**src/rtl/mul8_seq_pkg.sv**
```systemverilog
// Shared types and step tables for the nibble-serial 8x8 multiplier sequencer.
package mul8_seq_pkg;

    typedef enum logic [1:0] {
        S_IDLE = 2'd0,
        S_MUL  = 2'd1,
        S_DONE = 2'd2
    } state_e;

    localparam int unsigned STEPS  = 4;
    localparam int unsigned STEP_W = 2;

    // Left shift applied to each step's 8-bit partial product: aL*bL, aH*bL, aL*bH, aH*bH.
    localparam logic [3:0] STEP_SHIFT [STEPS] = '{4'd0, 4'd4, 4'd4, 4'd8};

    // Bit s set means step s uses the high nibble of that operand.
    localparam logic [STEPS-1:0] STEP_SEL_A_HI = 4'b1010;
    localparam logic [STEPS-1:0] STEP_SEL_B_HI = 4'b1100;

    // Place a step's partial product at its weight within the 16-bit accumulator.
    function automatic logic [15:0] align_pp(input logic [7:0] pp, input logic [STEP_W-1:0] step);
        return {8'h00, pp} << STEP_SHIFT[step];
    endfunction

endpackage

```
**src/rtl/mul8_seq_if.sv**
```systemverilog
// Operand/result handshake bundle between a requester and mul8_seq.
interface mul8_seq_if;
    logic        in_valid;
    logic        in_ready;
    logic [7:0]  a;
    logic [7:0]  b;
    logic        out_valid;
    logic        out_ready;
    logic [15:0] product;

    modport master (
        output in_valid, a, b, out_ready,
        input  in_ready, out_valid, product
    );

    modport slave (
        input  in_valid, a, b, out_ready,
        output in_ready, out_valid, product
    );
endinterface

```
**src/rtl/mul8_seq_multiply.sv**
```systemverilog
// 4x4 unsigned array multiplier cell: AND-gated rows summed at their bit weights.
module multiply (
    input  logic [3:0] a_i,
    input  logic [3:0] b_i,
    output logic [7:0] p_o
);

    logic [7:0] row [4];

    // Form one shifted AND row per multiplier bit.
    always_comb begin
        for (int unsigned i = 0; i < 4; i++) begin
            row[i] = {4'h0, a_i & {4{b_i[i]}}} << i;
        end
    end

    // Reduce the rows into the 8-bit product.
    always_comb begin
        p_o = '0;
        for (int unsigned i = 0; i < 4; i++) begin
            p_o = p_o + row[i];
        end
    end

endmodule

```
**src/rtl/mul8_seq.sv**
```systemverilog
// Sequencer forming an 8x8 unsigned product from four passes through one 4x4 multiplier.
module mul8_seq
    import mul8_seq_pkg::*;
#(
    parameter bit ZERO_SKIP = 1'b0
) (
    input  logic        clk,
    input  logic        rst,
    mul8_seq_if.slave   bus,
    output logic        busy
);

    state_e              state_q;
    logic [STEP_W-1:0]   step_q;
    logic [7:0]          a_q;
    logic [7:0]          b_q;
    logic [15:0]         acc_q;
    logic [15:0]         acc_d;
    logic                in_ready_q;
    logic                out_valid_q;
    logic                busy_q;
    logic [3:0]          nib_a;
    logic [3:0]          nib_b;
    logic [7:0]          pp;

    // Select the operand nibbles for the current step from the latched operands.
    always_comb begin
        nib_a = STEP_SEL_A_HI[step_q] ? a_q[7:4] : a_q[3:0];
        nib_b = STEP_SEL_B_HI[step_q] ? b_q[7:4] : b_q[3:0];
    end

    multiply u_mul (
        .a_i (nib_a),
        .b_i (nib_b),
        .p_o (pp)
    );

    // Next accumulator value: add this step's partial product at its weight.
    always_comb begin
        acc_d = acc_q + align_pp(pp, step_q);
    end

    // Control FSM with registered handshake outputs and the accumulator.
    always_ff @(posedge clk) begin
        if (rst) begin
            state_q     <= S_IDLE;
            step_q      <= '0;
            a_q         <= '0;
            b_q         <= '0;
            acc_q       <= '0;
            in_ready_q  <= 1'b1;
            out_valid_q <= 1'b0;
            busy_q      <= 1'b0;
        end else begin
            unique case (state_q)
                S_IDLE: begin
                    if (bus.in_valid) begin
                        a_q        <= bus.a;
                        b_q        <= bus.b;
                        acc_q      <= '0;
                        step_q     <= '0;
                        in_ready_q <= 1'b0;
                        busy_q     <= 1'b1;
                        if (ZERO_SKIP && (bus.a == '0 || bus.b == '0)) begin
                            state_q     <= S_DONE;
                            out_valid_q <= 1'b1;
                        end else begin
                            state_q <= S_MUL;
                        end
                    end
                end
                S_MUL: begin
                    acc_q  <= acc_d;
                    step_q <= step_q + 1'b1;
                    if (step_q == STEP_W'(STEPS - 1)) begin
                        state_q     <= S_DONE;
                        out_valid_q <= 1'b1;
                    end
                end
                S_DONE: begin
                    if (bus.out_ready) begin
                        state_q     <= S_IDLE;
                        out_valid_q <= 1'b0;
                        in_ready_q  <= 1'b1;
                        busy_q      <= 1'b0;
                    end
                end
                default: begin
                    state_q     <= S_IDLE;
                    in_ready_q  <= 1'b1;
                    out_valid_q <= 1'b0;
                    busy_q      <= 1'b0;
                end
            endcase
        end
    end

    assign bus.in_ready  = in_ready_q;
    assign bus.out_valid = out_valid_q;
    assign bus.product   = acc_q;
    assign busy          = busy_q;

endmodule
```
**src/flat_wrapper.sv**
```systemverilog
// flat-port wrapper written by rule: the top's interface ports become plain ports
module mul8_seq_flat import mul8_seq_pkg::*;
#(
    parameter bit ZERO_SKIP = 1'b0
)
  (clk, rst, busy, bus_in_valid, bus_a, bus_b, bus_out_ready, bus_in_ready, bus_out_valid, bus_product);
  mul8_seq_if bus_i ();
  input  logic clk;
  input  logic rst;
  output logic busy;
  input wire logic [$bits(bus_i.in_valid)-1:0] bus_in_valid;
  input wire logic [$bits(bus_i.a)-1:0] bus_a;
  input wire logic [$bits(bus_i.b)-1:0] bus_b;
  input wire logic [$bits(bus_i.out_ready)-1:0] bus_out_ready;
  output wire logic [$bits(bus_i.in_ready)-1:0] bus_in_ready;
  output wire logic [$bits(bus_i.out_valid)-1:0] bus_out_valid;
  output wire logic [$bits(bus_i.product)-1:0] bus_product;
  assign bus_i.in_valid = bus_in_valid;
  assign bus_i.a = bus_a;
  assign bus_i.b = bus_b;
  assign bus_i.out_ready = bus_out_ready;
  assign bus_in_ready = bus_i.in_ready;
  assign bus_out_valid = bus_i.out_valid;
  assign bus_product = bus_i.product;
  mul8_seq #(.ZERO_SKIP(ZERO_SKIP)) u_core (.clk(clk), .rst(rst), .bus(bus_i), .busy(busy));
endmodule
```
**config.mk**
```make
export PLATFORM = asap7
export DESIGN_NAME = mul8_seq_flat
export DESIGN_NICKNAME = d
export VERILOG_FILES = /design/src/rtl/mul8_seq_pkg.sv /design/src/rtl/mul8_seq_if.sv /design/src/rtl/mul8_seq_multiply.sv /design/src/rtl/mul8_seq.sv /design/src/flat_wrapper.sv
export SDC_FILE = /design/constraint.sdc
export NUM_CORES = 1
export LEC_CHECK = 0
export BUFFER_PORTS_ARGS = -buffer_cell BUFx2_ASAP7_75t_R
export CORE_MARGIN = 1.5
export CORE_UTILIZATION = 51
export CORNER = WC
export CTS_CLUSTER_DIAMETER = 15
export DETAILED_ROUTE_END_ITERATION = 7
export GPL_TIMING_DRIVEN = 0
export PLACE_DENSITY = 0.81
export SYNTH_ARGS = -nofsm -noshare
export SYNTH_HDL_FRONTEND = slang
export SYNTH_SLANG_ARGS = --single-unit
export TNS_END_PERCENT = 10
```
**constraint.sdc**
```tcl
# times in ps, capacitances in fF
create_clock -name clk -period 1270 [get_ports clk]
set_input_delay 63.5 -clock clk [delete_from_list [all_inputs] [get_ports clk]]
set_output_delay 63.5 -clock clk [all_outputs]
set_load 2 [all_outputs]
```
==> metrics, run 1 <==
asr flop ratio synth=0%; I/O Pins=39; setup tns final=0 ps; Worst Setup End Kind=flop; 1st-pass router iterations=4; WL final=968 µm; DR vias/cell=6.925; largest net degree at the start of global routing=13; via count=3,622; Worst-path clk slew=62 ps; Top FF cell, synth=DFFHQNx1; Mapped Area=46.39 µm²; fillers=468; Max Freq=808.0 MHz; Root Driver=BUFx2; Rows=34; unrepaired setup endpoints after global routing=true; WP data required=1330 ps; Clock Skew=9.508 ps; Final Cell Area=54.25 µm²; routed len/inst=1.851 µm; Non-Filler Instances=523; Worst-Skew Late Latency=81 ps; core area=87.25 µm²; count of pins over their slew limit=0; footprint of the multi-input gates=30.53 µm²; final worst path period share=97.46%; Arrival @ worst endpoint=1298 ps; Post-Syn Nets=416; flops & latches, synth=39; cts hold-fix bufs=0; antenna fix cells=0; Setup CP Type=reg2reg; worst hold slack=10.80 ps; DRC=0; Gate Count Post-Synth=386; die height=12.54 µm; critical path launch point type=flop; Area after DPL=51.18 µm²; Synth cell types=38; Tightest Pin Transition=194.0 ps; Setup-failing EPs final=0; Mean Syn Cell Area=0.1202 µm²; die area=157.2 µm²; LEAKAGE=740.9 nW; worst min path class=in2reg; Layout Nets=485; Num CTS Buffers=5; slew margin rel.=39.38%; die span in x=12.54 µm; DP Wirelength=743.6 µm; Area contributors post-synth=DFFHQNx1, OA211x2, AND2x2; min cycle time layout=1238 ps; PortBufs=37; Cells after DPL=491; number of DRC markers in iteration 0=96; Detail Route Antenna Nets=0; # Max-Cap Violations=0; share of layout cells above drive strength 1=50.77%; Area Growth Syn to Fin=16.94%; peak supply drop=0.5812 mV; Power per Cell Area=1466 nW/µm²; starting density of the core=53.18%; synth cell count leaders=DFFHQNx1, INVx1, BUFx2; Max Buffers Root-to-Sink=2; most numerous cell in the Yosys netlist=DFFHQNx1; total track usage=7.620%; first-pass GRT wire length=1560 µm; top cell type's share of synthesized area=24.51%; register area=11.37 µm²; CTS tree=done; H-tree depth=2; status=completed; YS warnings=1; Fin. Hold Viols=0; Placer Congestion=0.5796; CTS sink cnt=39; gr ovfl total=0; vias in the first global route=3,375; Crit Path Max Fanout=4; area leader, netlist=DFFHQNx1; register area share after synthesis=24.51%
==> what timing repair did <==
item,CTS,global route
cloned,0,1
pin swaps,20,17
gates resized for setup,7,5
setup endpoints to repair,9,5
setup buffers,13,15
==> sequential cells by signal, indices dropped and copies added, names as in the netlist <==
register,flops
u_core.busy,1
u_core.a_q,8
u_core.b_q,8
u_core.state_q,2
u_core.bus.in_ready,1
u_core.step_q,2
u_core.bus.product,16
u_core.bus.out_valid,1
==> power breakdown <==
group,switching (W),total [W],internal (W)
registers,0.00000137,0.0000320,0.0000306
logic,0.0000139,0.0000280,0.0000135
clock network,0.00000989,0.0000195,0.00000962
==> critical path: stages (launching register included) <==
cell      delay [ps]
DFFHQNx1         117
BUFx6f            42
AND2x4            30
AO21x1            36
OR4x1             72
FAx1              43
XNOR2x2           68
FAx1              92
OR4x1             81
FAx1              93
BUFx3             48
NAND2x2           20
OA21x2            32
OA21x2            36
FAx1              39
OA211x2           61
AOI21x1           19
AND2x2            33
MAJx2             36
BUFx2             34
AOI211x1          36
BUFx3             44
BUFx2             32
OAI21x1           18
AOI211x1          29
AOI21x1           21
==> cell type report <==
| class | instances | area share (%) |
|---|---|---|
| buffer | 34 | 4.945 |
| timing repair buffer | 66 | 9.218 |
| clock buffer | 6 | 1.478 |
| multi-input combinational | 269 | 56.28 |
| sequential | 39 | 20.96 |
| tap | 68 | 3.655 |
| clock inverter | 1 | 0.1344 |
| inverter | 40 | 3.332 |
==> kinds of logic (layout without fill, tap and decap cells) <==
kind of cell | count (synthesis) | count (layout) | share of synthesized area [%]
adders and majority gates | 15 | 15 | 5.814
buffers and inverters | 78 | 147 | 10.06
DFF | 39 | 39 | 24.51
AOI/OAI and AO/OA | 115 | 115 | 29.16
and+or+nand+nor | 118 | 118 | 23.16
xor gates and xnor gates | 21 | 21 | 7.291
==> layout by cell type (no fill, tap or decap), types with 3 or more instances in the layout <==
| cell | netlist | layout |
|---|---|---|
| AND2x2 | 29 | 28 |
| AND3x1 | 7 | 7 |
| AO21x1 | 25 | 21 |
| AO21x2 | 1 | 5 |
| AO32x1 | 16 | 16 |
| AOI211x1 | 4 | 4 |
| AOI21x1 | 11 | 11 |
| AOI22x1 | 3 | 3 |
| BUFx2 | 34 | 96 |
| BUFx3 | 3 | 4 |
| BUFx6f | 1 | 4 |
| DFFHQNx1 | 39 | 39 |
| FAx1 | 10 | 10 |
| INVx1 | 38 | 37 |
| MAJx2 | 5 | 5 |
| NAND2x1 | 25 | 24 |
| NOR2x1 | 17 | 17 |
| OA211x2 | 23 | 23 |
| OA21x2 | 17 | 17 |
| OA31x2 | 3 | 3 |
| OAI21x1 | 4 | 4 |
| OAI22x1 | 3 | 3 |
| OR2x2 | 12 | 12 |
| OR3x1 | 20 | 20 |
| OR4x1 | 4 | 4 |
| XNOR2x2 | 15 | 15 |
| XOR2x2 | 5 | 5 |
==> stage by stage <==
stage / worst slack (ps) / power [W] / util, %
after floorplan: -44.90 / 0.00005461 / -
after global placement: -143.7 / 0.00005801 / 58.66
after detailed placement: -159.9 / 0.00005841 / 58.66
after CTS: 1.988 / 0.00007804 / 60.76
after global routing: -5.329 / 0.00008203 / 62.18
final: 32.30 / 0.00007954 / 62.18
==> metal layers <==
layer / wire, µm / track usage (%) / vias up
M5: 23 / 1.387 / 0
M3: 488 / 16.22 / 224
M6: 0 / 0 / 0
M4: 110 / 2.229 / 23
M2: 346 / 16.89 / 1948
M1: - / - / 1427
M7: 0 / 0 / -
==> path summary, 6_finish.rpt <==
| kind | slack (ps) | cells after the start | startpoint | endpoint |
|---|---|---|---|---|
| worst min register to register | 79 | 1 | u_core.busy$_SDFFE_PP0P_ | u_core.busy$_SDFFE_PP0P_ |
| worst min-delay path | 11 | 2 | rst | u_core.bus.product[15]$_SDFFE_PP0P_ |
| worst max register to register | 32 | 25 | u_core.step_q[1]$_SDFFE_PP0P_ | u_core.bus.product[15]$_SDFFE_PP0P_ |
| worst max-delay path | 32 | 25 | u_core.step_q[1]$_SDFFE_PP0P_ | u_core.bus.product[15]$_SDFFE_PP0P_ |
No activity file was read; power rests on OpenSTA's default activity.
==> run 2, diff against run 1 <==
--- a/config.mk
+++ b/config.mk
@@ -5,6 +5,7 @@
 export SDC_FILE = /design/constraint.sdc
 export NUM_CORES = 1
 export LEC_CHECK = 0
+export ABC_AREA = 1
 export BUFFER_PORTS_ARGS = -buffer_cell BUFx2_ASAP7_75t_R
 export CORE_MARGIN = 1.5
 export CORE_UTILIZATION = 51
==> run 2 against run 1 <==
  * Setup slack improved by 39 ps
  * Combinational power shrank 14%
  * Register-to-register slack gained 39 ps
  * Flip-flop and latch count stayed put
  * Clock power up 2%
  * Clock skew down 0.50 ps
==> metrics, run 2 <==
Rows=36 (+5.9%); starting density of the core=52.90% (-0.28 points); Worst-Skew Late Latency=83 ps (+2 ps); critical path launch point type=flop; sequential share of power=41.8% (+1.5 points); first-pass GRT wire length=1569 µm (+0.58%); gr ovfl total=0 (unchanged); worst min path class=in2reg; Placer Congestion=0.5543 (-4.4%); Max Freq=834.0 MHz (+3.2%); DP Wirelength=792.4 µm (+6.6%); Tightest Pin Transition=236.0 ps (+41.96 ps); Gate Count Post-Synth=455 (+18%); cell family with most CP delay=adder cells; total track usage=7.004% (-0.62 points); Net Switching=0.00002489 W (-0.96%); YS warnings=1 (unchanged); core area=97.10 µm² (+11%); Clk pwr share=26.2% (+1.7 points); Num CTS Buffers=5 (unchanged); Detail Route Antenna Nets=0 (unchanged); Clock Skew=9.005 ps (-0.5031 ps); Top FF cell, synth=DFFHQNx1; Root Driver=BUFx2; Mapped Area=51.37 µm² (+11%); CTS tree=done; P_int=0.00005014 W (-6.6%); Area Growth Syn to Fin=11.64%; die area=169.9 µm² (+8.1%); 1st-pass router iterations=4 (unchanged); min cycle time layout=1199 ps (-38.62 ps); antenna fix cells=0 (unchanged); Setup crit start=u_core.step_q[0]$_SDFFE_PP0P_; H-tree depth=2 (unchanged); Sw Share=32.84% (+1.2 points); r2r worst-path depth=22 (-12%); PostCTS Resize Cnt=0 (-7); register area share after synthesis=22.14% (-2.4 points); crit path to=u_core.bus.product[14]$_SDFFE_PP0P_; DR vias/cell=6.471 (-6.6%); die height=13.04 µm (+4.0%); Setup CP Type=reg2reg; share of layout cells above drive strength 1=34.99% (-16 points); Arrival @ worst endpoint=1264 ps (-33 ps); routed len/inst=1.635 µm (-12%); Synth cell types=33 (-13%); via count=3,721 (+2.7%); most common cell after layout, fill and taps aside=INVx1; Mean Syn Cell Area=0.1129 µm² (-6.1%); Area contributors post-synth=DFFHQNx1, NAND2x1, AOI21x1; critical path depth=22 (-12%); top cell type's share of synthesized area=22.14% (-2.4 points); Layout Nets=533 (+9.9%); # Max-Cap Violations=0 (unchanged); setup tns final=0 ps (unchanged); Fin. Hold Viols=0 (unchanged); Max Buffers Root-to-Sink=2 (unchanged); Crit path buffers/inverters=5 (unchanged); asr flop ratio synth=0% (unchanged); number of DRC markers in iteration 0=48 (-50%); vias in the first global route=3,512 (+4.1%); reg-to-reg critical path endpoint=u_core.bus.product[14]$_SDFFE_PP0P_; Worst Setup End Kind=flop; most frequent cells in the layout=INVx1, BUFx2, NAND2x1, DFFHQNx1, AOI21x1; CP Cell Sequence=INVx1, AO21x1, NOR2x1, AND2x2, INVx1, FAx1, INVx1, XOR2x2, OR3x1, FAx1, INVx1, FAx1, INVx1, FAx1, FAx1, AOI21x1, NAND2x1, AOI21x1, AOI21x1, AOI21x1, NAND2x1, AOI21x1; Crit Path Max Fanout=5 (+1); flops & latches, synth=39 (unchanged); Logic pwr share=32.0% (-3.2 points); area leader, netlist=DFFHQNx1; worst hold slack=5.320 ps (-5.483 ps); I/O Pins=39 (unchanged); final worst path period share=94.42% (-3.0 points); CTS sink cnt=39 (unchanged); unrepaired setup endpoints after global routing=false; LEAKAGE=763.6 nW (+3.1%); Post-Syn Nets=485 (+17%); largest net degree at the start of global routing=13 (unchanged); max FFs per register=16 (unchanged); peak supply drop=0.4817 mV (-17%); slowest stage delay, CP=182 ps (+65 ps); status=completed; synth cell count leaders=INVx1, NAND2x1, DFFHQNx1; WL final=940 µm (-2.9%); Power per Cell Area=1322 nW/µm² (-9.8%); count of pins over their slew limit=0 (unchanged); most numerous cell in the Yosys netlist=INVx1; die span in x=13.04 µm (+4.0%); CP max stage cell=FAx1; Worst-path clk slew=63 ps (+2 ps); WP data required=1335 ps (+5 ps); slew margin rel.=26.26% (-13 points); DRC=0 (unchanged); PortBufs=37 (unchanged); reg-to-reg critical path startpoint=u_core.step_q[0]$_SDFFE_PP0P_; FF-to-FF setup slack=71 ps (+39 ps); Setup-failing EPs final=0 (unchanged)
## run 2: area by class of cell
type / instances / area (µm²)
Buffer: 26 / 2.274
Clock buffer: 6 / 0.8019
Clock inverter: 1 / 0.07290
Fill cell: 516 / 39.76
Inverter: 80 / 3.660
Multi-Input combinational cell: 310 / 34.06
Sequential cell: 39 / 11.37
Tap cell: 72 / 2.100
Timing Repair Buffer: 41 / 3.003
## run 2: repair_timing
item,4_1_cts,5_1_grt
endpoints found under the setup margin,0,6
hold endpoints to repair,0,2
hold buffers,0,2
setup buffers,0,2
## run 2: worst reg2reg max path: cells and delay by family, from the launching register on
| kind | cells | stage delay (ps) |
|---|---|---|
| xor+xnor | 1 | 64 |
| flops | 1 | 111 |
| compound gates | 6 | 223 |
| buf+inv | 5 | 186 |
| simple gates | 5 | 182 |
| fa+ha+maj | 5 | 417 |
## run 2: per-layer routing
metal	part of all wire [%]	GRT usage (%)	routed length [µm]	vias to the layer above
M1	-	-	-	1517
M2	38	15.58	357	2014
M3	50	14.59	474	166
M4	9.1	2.181	86	24
M5	2.4	1.511	23	0
M6	0	0	0	0
M7	0	0	0	-
## run 2: cells by family after synthesis
family / synth area share [%]
simple gates: 29.95
buf+inv: 11.55
xor+xnor: 3.463
flops: 22.14
compound gates: 27.65
fa+ha+maj: 5.251
## run 2: power groups by stage
stage	clock, W	sequential, W	combinational [W]
4_1_cts	0.0000202	0.0000317	0.0000239
6_report	0.0000199	0.0000317	0.0000242
3_3_place_gp	0	0.0000328	0.0000235
3_5_place_dp	0	0.0000328	0.0000238
5_1_grt	0.0000210	0.0000318	0.0000255
2_1_floorplan	0	0.0000327	0.0000205
## run 2: how the worst min path moves through the flow
stage	from	to	slack, ps	depth (start not counted)
2_1_floorplan	u_core.bus.in_ready$_SDFFE_PP1P_	u_core.bus.in_ready$_SDFFE_PP1P_	74	1
3_3_place_gp	u_core.bus.in_ready$_SDFFE_PP1P_	u_core.bus.in_ready$_SDFFE_PP1P_	76	1
3_5_place_dp	u_core.bus.in_ready$_SDFFE_PP1P_	u_core.bus.in_ready$_SDFFE_PP1P_	79	1
4_1_cts	bus_a[4]	u_core.a_q[4]$_SDFFE_PP0P_	4	2
5_1_grt	bus_a[0]	u_core.a_q[0]$_SDFFE_PP0P_	0.5	2
6_report	bus_b[3]	u_core.b_q[3]$_SDFFE_PP0P_	5	2
## run 2: metrics by stage
stage          total power, W  area [µm²]  setup WS (ps)  std cells  utilization, %
2_1_floorplan      0.00005325       51.37          152.4        455               -
5_1_grt            0.00007823       57.34          18.11        575           59.05
3_5_place_dp       0.00005666       56.16          21.43        564           57.84
6_report           0.00007579       57.34          70.92        575           59.05
4_1_cts            0.00007572       57.04          14.72        571           58.74
3_3_place_gp       0.00005633       56.16          35.93        564           57.84
==> run 3, diff against run 2 <==
--- a/config.mk
+++ b/config.mk
@@ -6,14 +6,14 @@
 export NUM_CORES = 1
 export LEC_CHECK = 0
 export ABC_AREA = 1
-export BUFFER_PORTS_ARGS = -buffer_cell BUFx2_ASAP7_75t_R
 export CORE_MARGIN = 1.5
 export CORE_UTILIZATION = 51
 export CORNER = WC
 export CTS_CLUSTER_DIAMETER = 15
 export DETAILED_ROUTE_END_ITERATION = 7
+export DONT_BUFFER_PORTS = 1
 export GPL_TIMING_DRIVEN = 0
-export PLACE_DENSITY = 0.81
+export PLACE_DENSITY = 0.77
 export SYNTH_ARGS = -nofsm -noshare
 export SYNTH_HDL_FRONTEND = slang
 export SYNTH_SLANG_ARGS = --single-unit
==> run 3 against run 2 <==
  * Die area stayed put
  * Critical endpoint unchanged
  * Cell count is 5.2% lower
  * Combinational power is 2% lower
  * Fmax is 0.16% higher
  * Largest cell class unchanged
  * Largest power group unchanged
==> metrics, run 3 (synthesized netlist as in run 2, its figures left out) <==
share of layout cells above drive strength 1=30.87% (-4.1 points); # Max-Cap Violations=0 (unchanged); Tightest Pin Transition=185.2 ps (-50.73 ps); Net Switching=0.00002477 W (-0.50%); DR vias/cell=6.683 (+3.3%); via count=3,642 (-2.1%); Setup CP Type=reg2reg; Placer Congestion=0.5553 (+0.18%); Worst-path clk slew=62 ps (about the same); Layout Nets=503 (-5.6%); total track usage=7.279% (+0.27 points); setup tns final=0 ps (unchanged); DP Wirelength=796.6 µm (+0.53%); H-tree depth=2 (unchanged); min cycle time layout=1197 ps (-1.973 ps); gr ovfl total=0 (unchanged); slew margin rel.=42.12% (+16 points); register area=11.37 µm² (unchanged); status=completed; die height=13.04 µm (unchanged); PortBufs=0 (-100%); vias in the first global route=3,513 (+0.028%); number of DRC markers in iteration 0=88 (+83%); setup slack after layout=72.90 ps (+1.973 ps); DRC=0 (unchanged); Non-Filler Instances=545 (-5.2%); core area=97.10 µm² (unchanged); largest net degree at the start of global routing=13 (unchanged); Detail Route Antenna Nets=0 (unchanged); max FFs per register=16 (unchanged); I/O Pins=39 (unchanged); Fin. Hold Viols=0 (unchanged); Max Freq=835.4 MHz (+0.16%); first-pass GRT wire length=1623 µm (+3.4%); unrepaired setup endpoints after global routing=false; Clock Skew=8.237 ps (-0.7678 ps); fillers=527 (+2.1%); LEAKAGE=717.1 nW (-6.1%); die area=169.9 µm² (unchanged); count of pins over their slew limit=0 (unchanged); 1st-pass router iterations=3 (-1); sequential share of power=42.2% (+0.4 points); peak supply drop=0.5615 mV (+17%); Crit Path Max Fanout=5 (unchanged); Worst-Skew Late Latency=84 ps (about the same); worst hold slack=6.281 ps (+0.9613 ps); DP Worst Slack=15.24 ps (-6.182 ps); WL final=970 µm (+3.2%); footprint of the multi-input gates=34.06 µm² (unchanged); Cells after DPL=527 (-6.6%); Arrival @ worst endpoint=1259 ps (-5 ps); Num CTS Buffers=5 (unchanged); Root Driver=BUFx2; Setup-failing EPs final=0 (unchanged); CTS sink cnt=39 (unchanged); Clk pwr share=26.4% (+0.2 points); die span in x=13.04 µm (unchanged); PostCTS Resize Cnt=0 (unchanged); Area Growth Syn to Fin=7.409%; CTS tree=done; FF-to-FF setup slack=73 ps (+2 ps); most frequent cells in the layout=INVx1, NAND2x1, DFFHQNx1, BUFx2, AOI21x1; final worst path period share=94.26% (-0.16 points); power after layout=0.00007516 W (-0.84%); most common cell after layout, fill and taps aside=INVx1; Max Buffers Root-to-Sink=2 (unchanged); Worst Setup End Kind=flop; worst min path class=in2reg; routed len/inst=1.780 µm (+8.9%); Power per Cell Area=1362 nW/µm² (+3.1%); Sw Share=32.95% (+0.11 points); P_int=0.00004967 W (-0.93%); starting density of the core=52.90% (unchanged); Rows=36 (unchanged); critical path launch point type=flop; antenna fix cells=0 (unchanged); WP data required=1332 ps (-3 ps); Logic pwr share=31.5% (-0.5 points)
-- run 3: cell types whose count changed in the layout (fill, tap and decap cells not counted), sizes merged --
cell / delta
BUF: -30
-- run 3: final timing paths --
path,to,from,cells after the start
hold / removal,u_core.b_q[3]$_SDFFE_PP0P_,bus_b[3],2
hold reg to reg,u_core.bus.in_ready$_SDFFE_PP1P_,u_core.bus.in_ready$_SDFFE_PP1P_,1
setup reg to reg,u_core.bus.product[14]$_SDFFE_PP0P_,u_core.step_q[0]$_SDFFE_PP0P_,22
setup / recovery,u_core.bus.product[14]$_SDFFE_PP0P_,u_core.step_q[0]$_SDFFE_PP0P_,22
-- run 3: cell type report --
type	count	share of cell area, %
Clock buffer	6	1.453
Inverter	80	6.633
Timing Repair Buffer	11	1.506
Buffer	26	4.123
Multi-Input combinational cell	310	61.73
Clock inverter	1	0.1321
Sequential cell	39	20.61
Tap cell	72	3.805
-- run 3: power groups by stage --
| stage | clock (W) | combinational (W) | sequential, W |
|---|---|---|---|
| 3_5_place_dp | 0 | 0.0000226 | 0.0000329 |
| 5_1_grt | 0.0000209 | 0.0000249 | 0.0000318 |
| 3_3_place_gp | 0 | 0.0000223 | 0.0000329 |
| 4_1_cts | 0.0000202 | 0.0000229 | 0.0000317 |
| 6_report | 0.0000198 | 0.0000236 | 0.0000317 |
| 2_1_floorplan | 0 | 0.0000205 | 0.0000327 |
-- run 3: critical path, stage by stage (launching register included) --
cell	delay, ps
DFFHQNx1	115
INVx1	54
AO21x1	64
NOR2x1	38
AND2x2	40
INVx1	20
FAx1	30
XOR2x2	63
FAx1	114
INVx1	60
NAND3x2	48
FAx1	79
BUFx3	44
AOI22x1	23
FAx1	99
FAx1	78
AOI21x1	57
NAND2x1	24
AOI21x1	38
AOI21x1	23
AOI21x1	22
NAND2x1	21
AOI21x1	19
-- run 3: metrics by stage --
step                      util, %  area, µm²
final                       56.82      55.17
after global routing        56.82      55.17
after CTS                   56.41      54.78
after detailed placement    55.06      53.46
after global placement      55.06      53.46
after floorplan                 -      51.37
-- run 3: layer usage --
metal | routed length (µm) | global-route usage, % | vias to the layer above | part of all wire, %
M4 | 93 | 2.299 | 23 | 9.6
M2 | 347 | 15.74 | 1991 | 36
M6 | 0 | 0 | 0 | 0
M1 | - | - | 1457 | -
M3 | 504 | 15.66 | 171 | 52
M5 | 25 | 1.389 | 0 | 2.6
M7 | 0 | 0 | - | 0
-- run 3: timing repair --
action | 4_1_cts | 5_1_grt
setup endpoints to repair | 0 | 7
hold buffers | 6 | 0
setup buffers | 0 | 5
hold endpoints to repair | 6 | 0
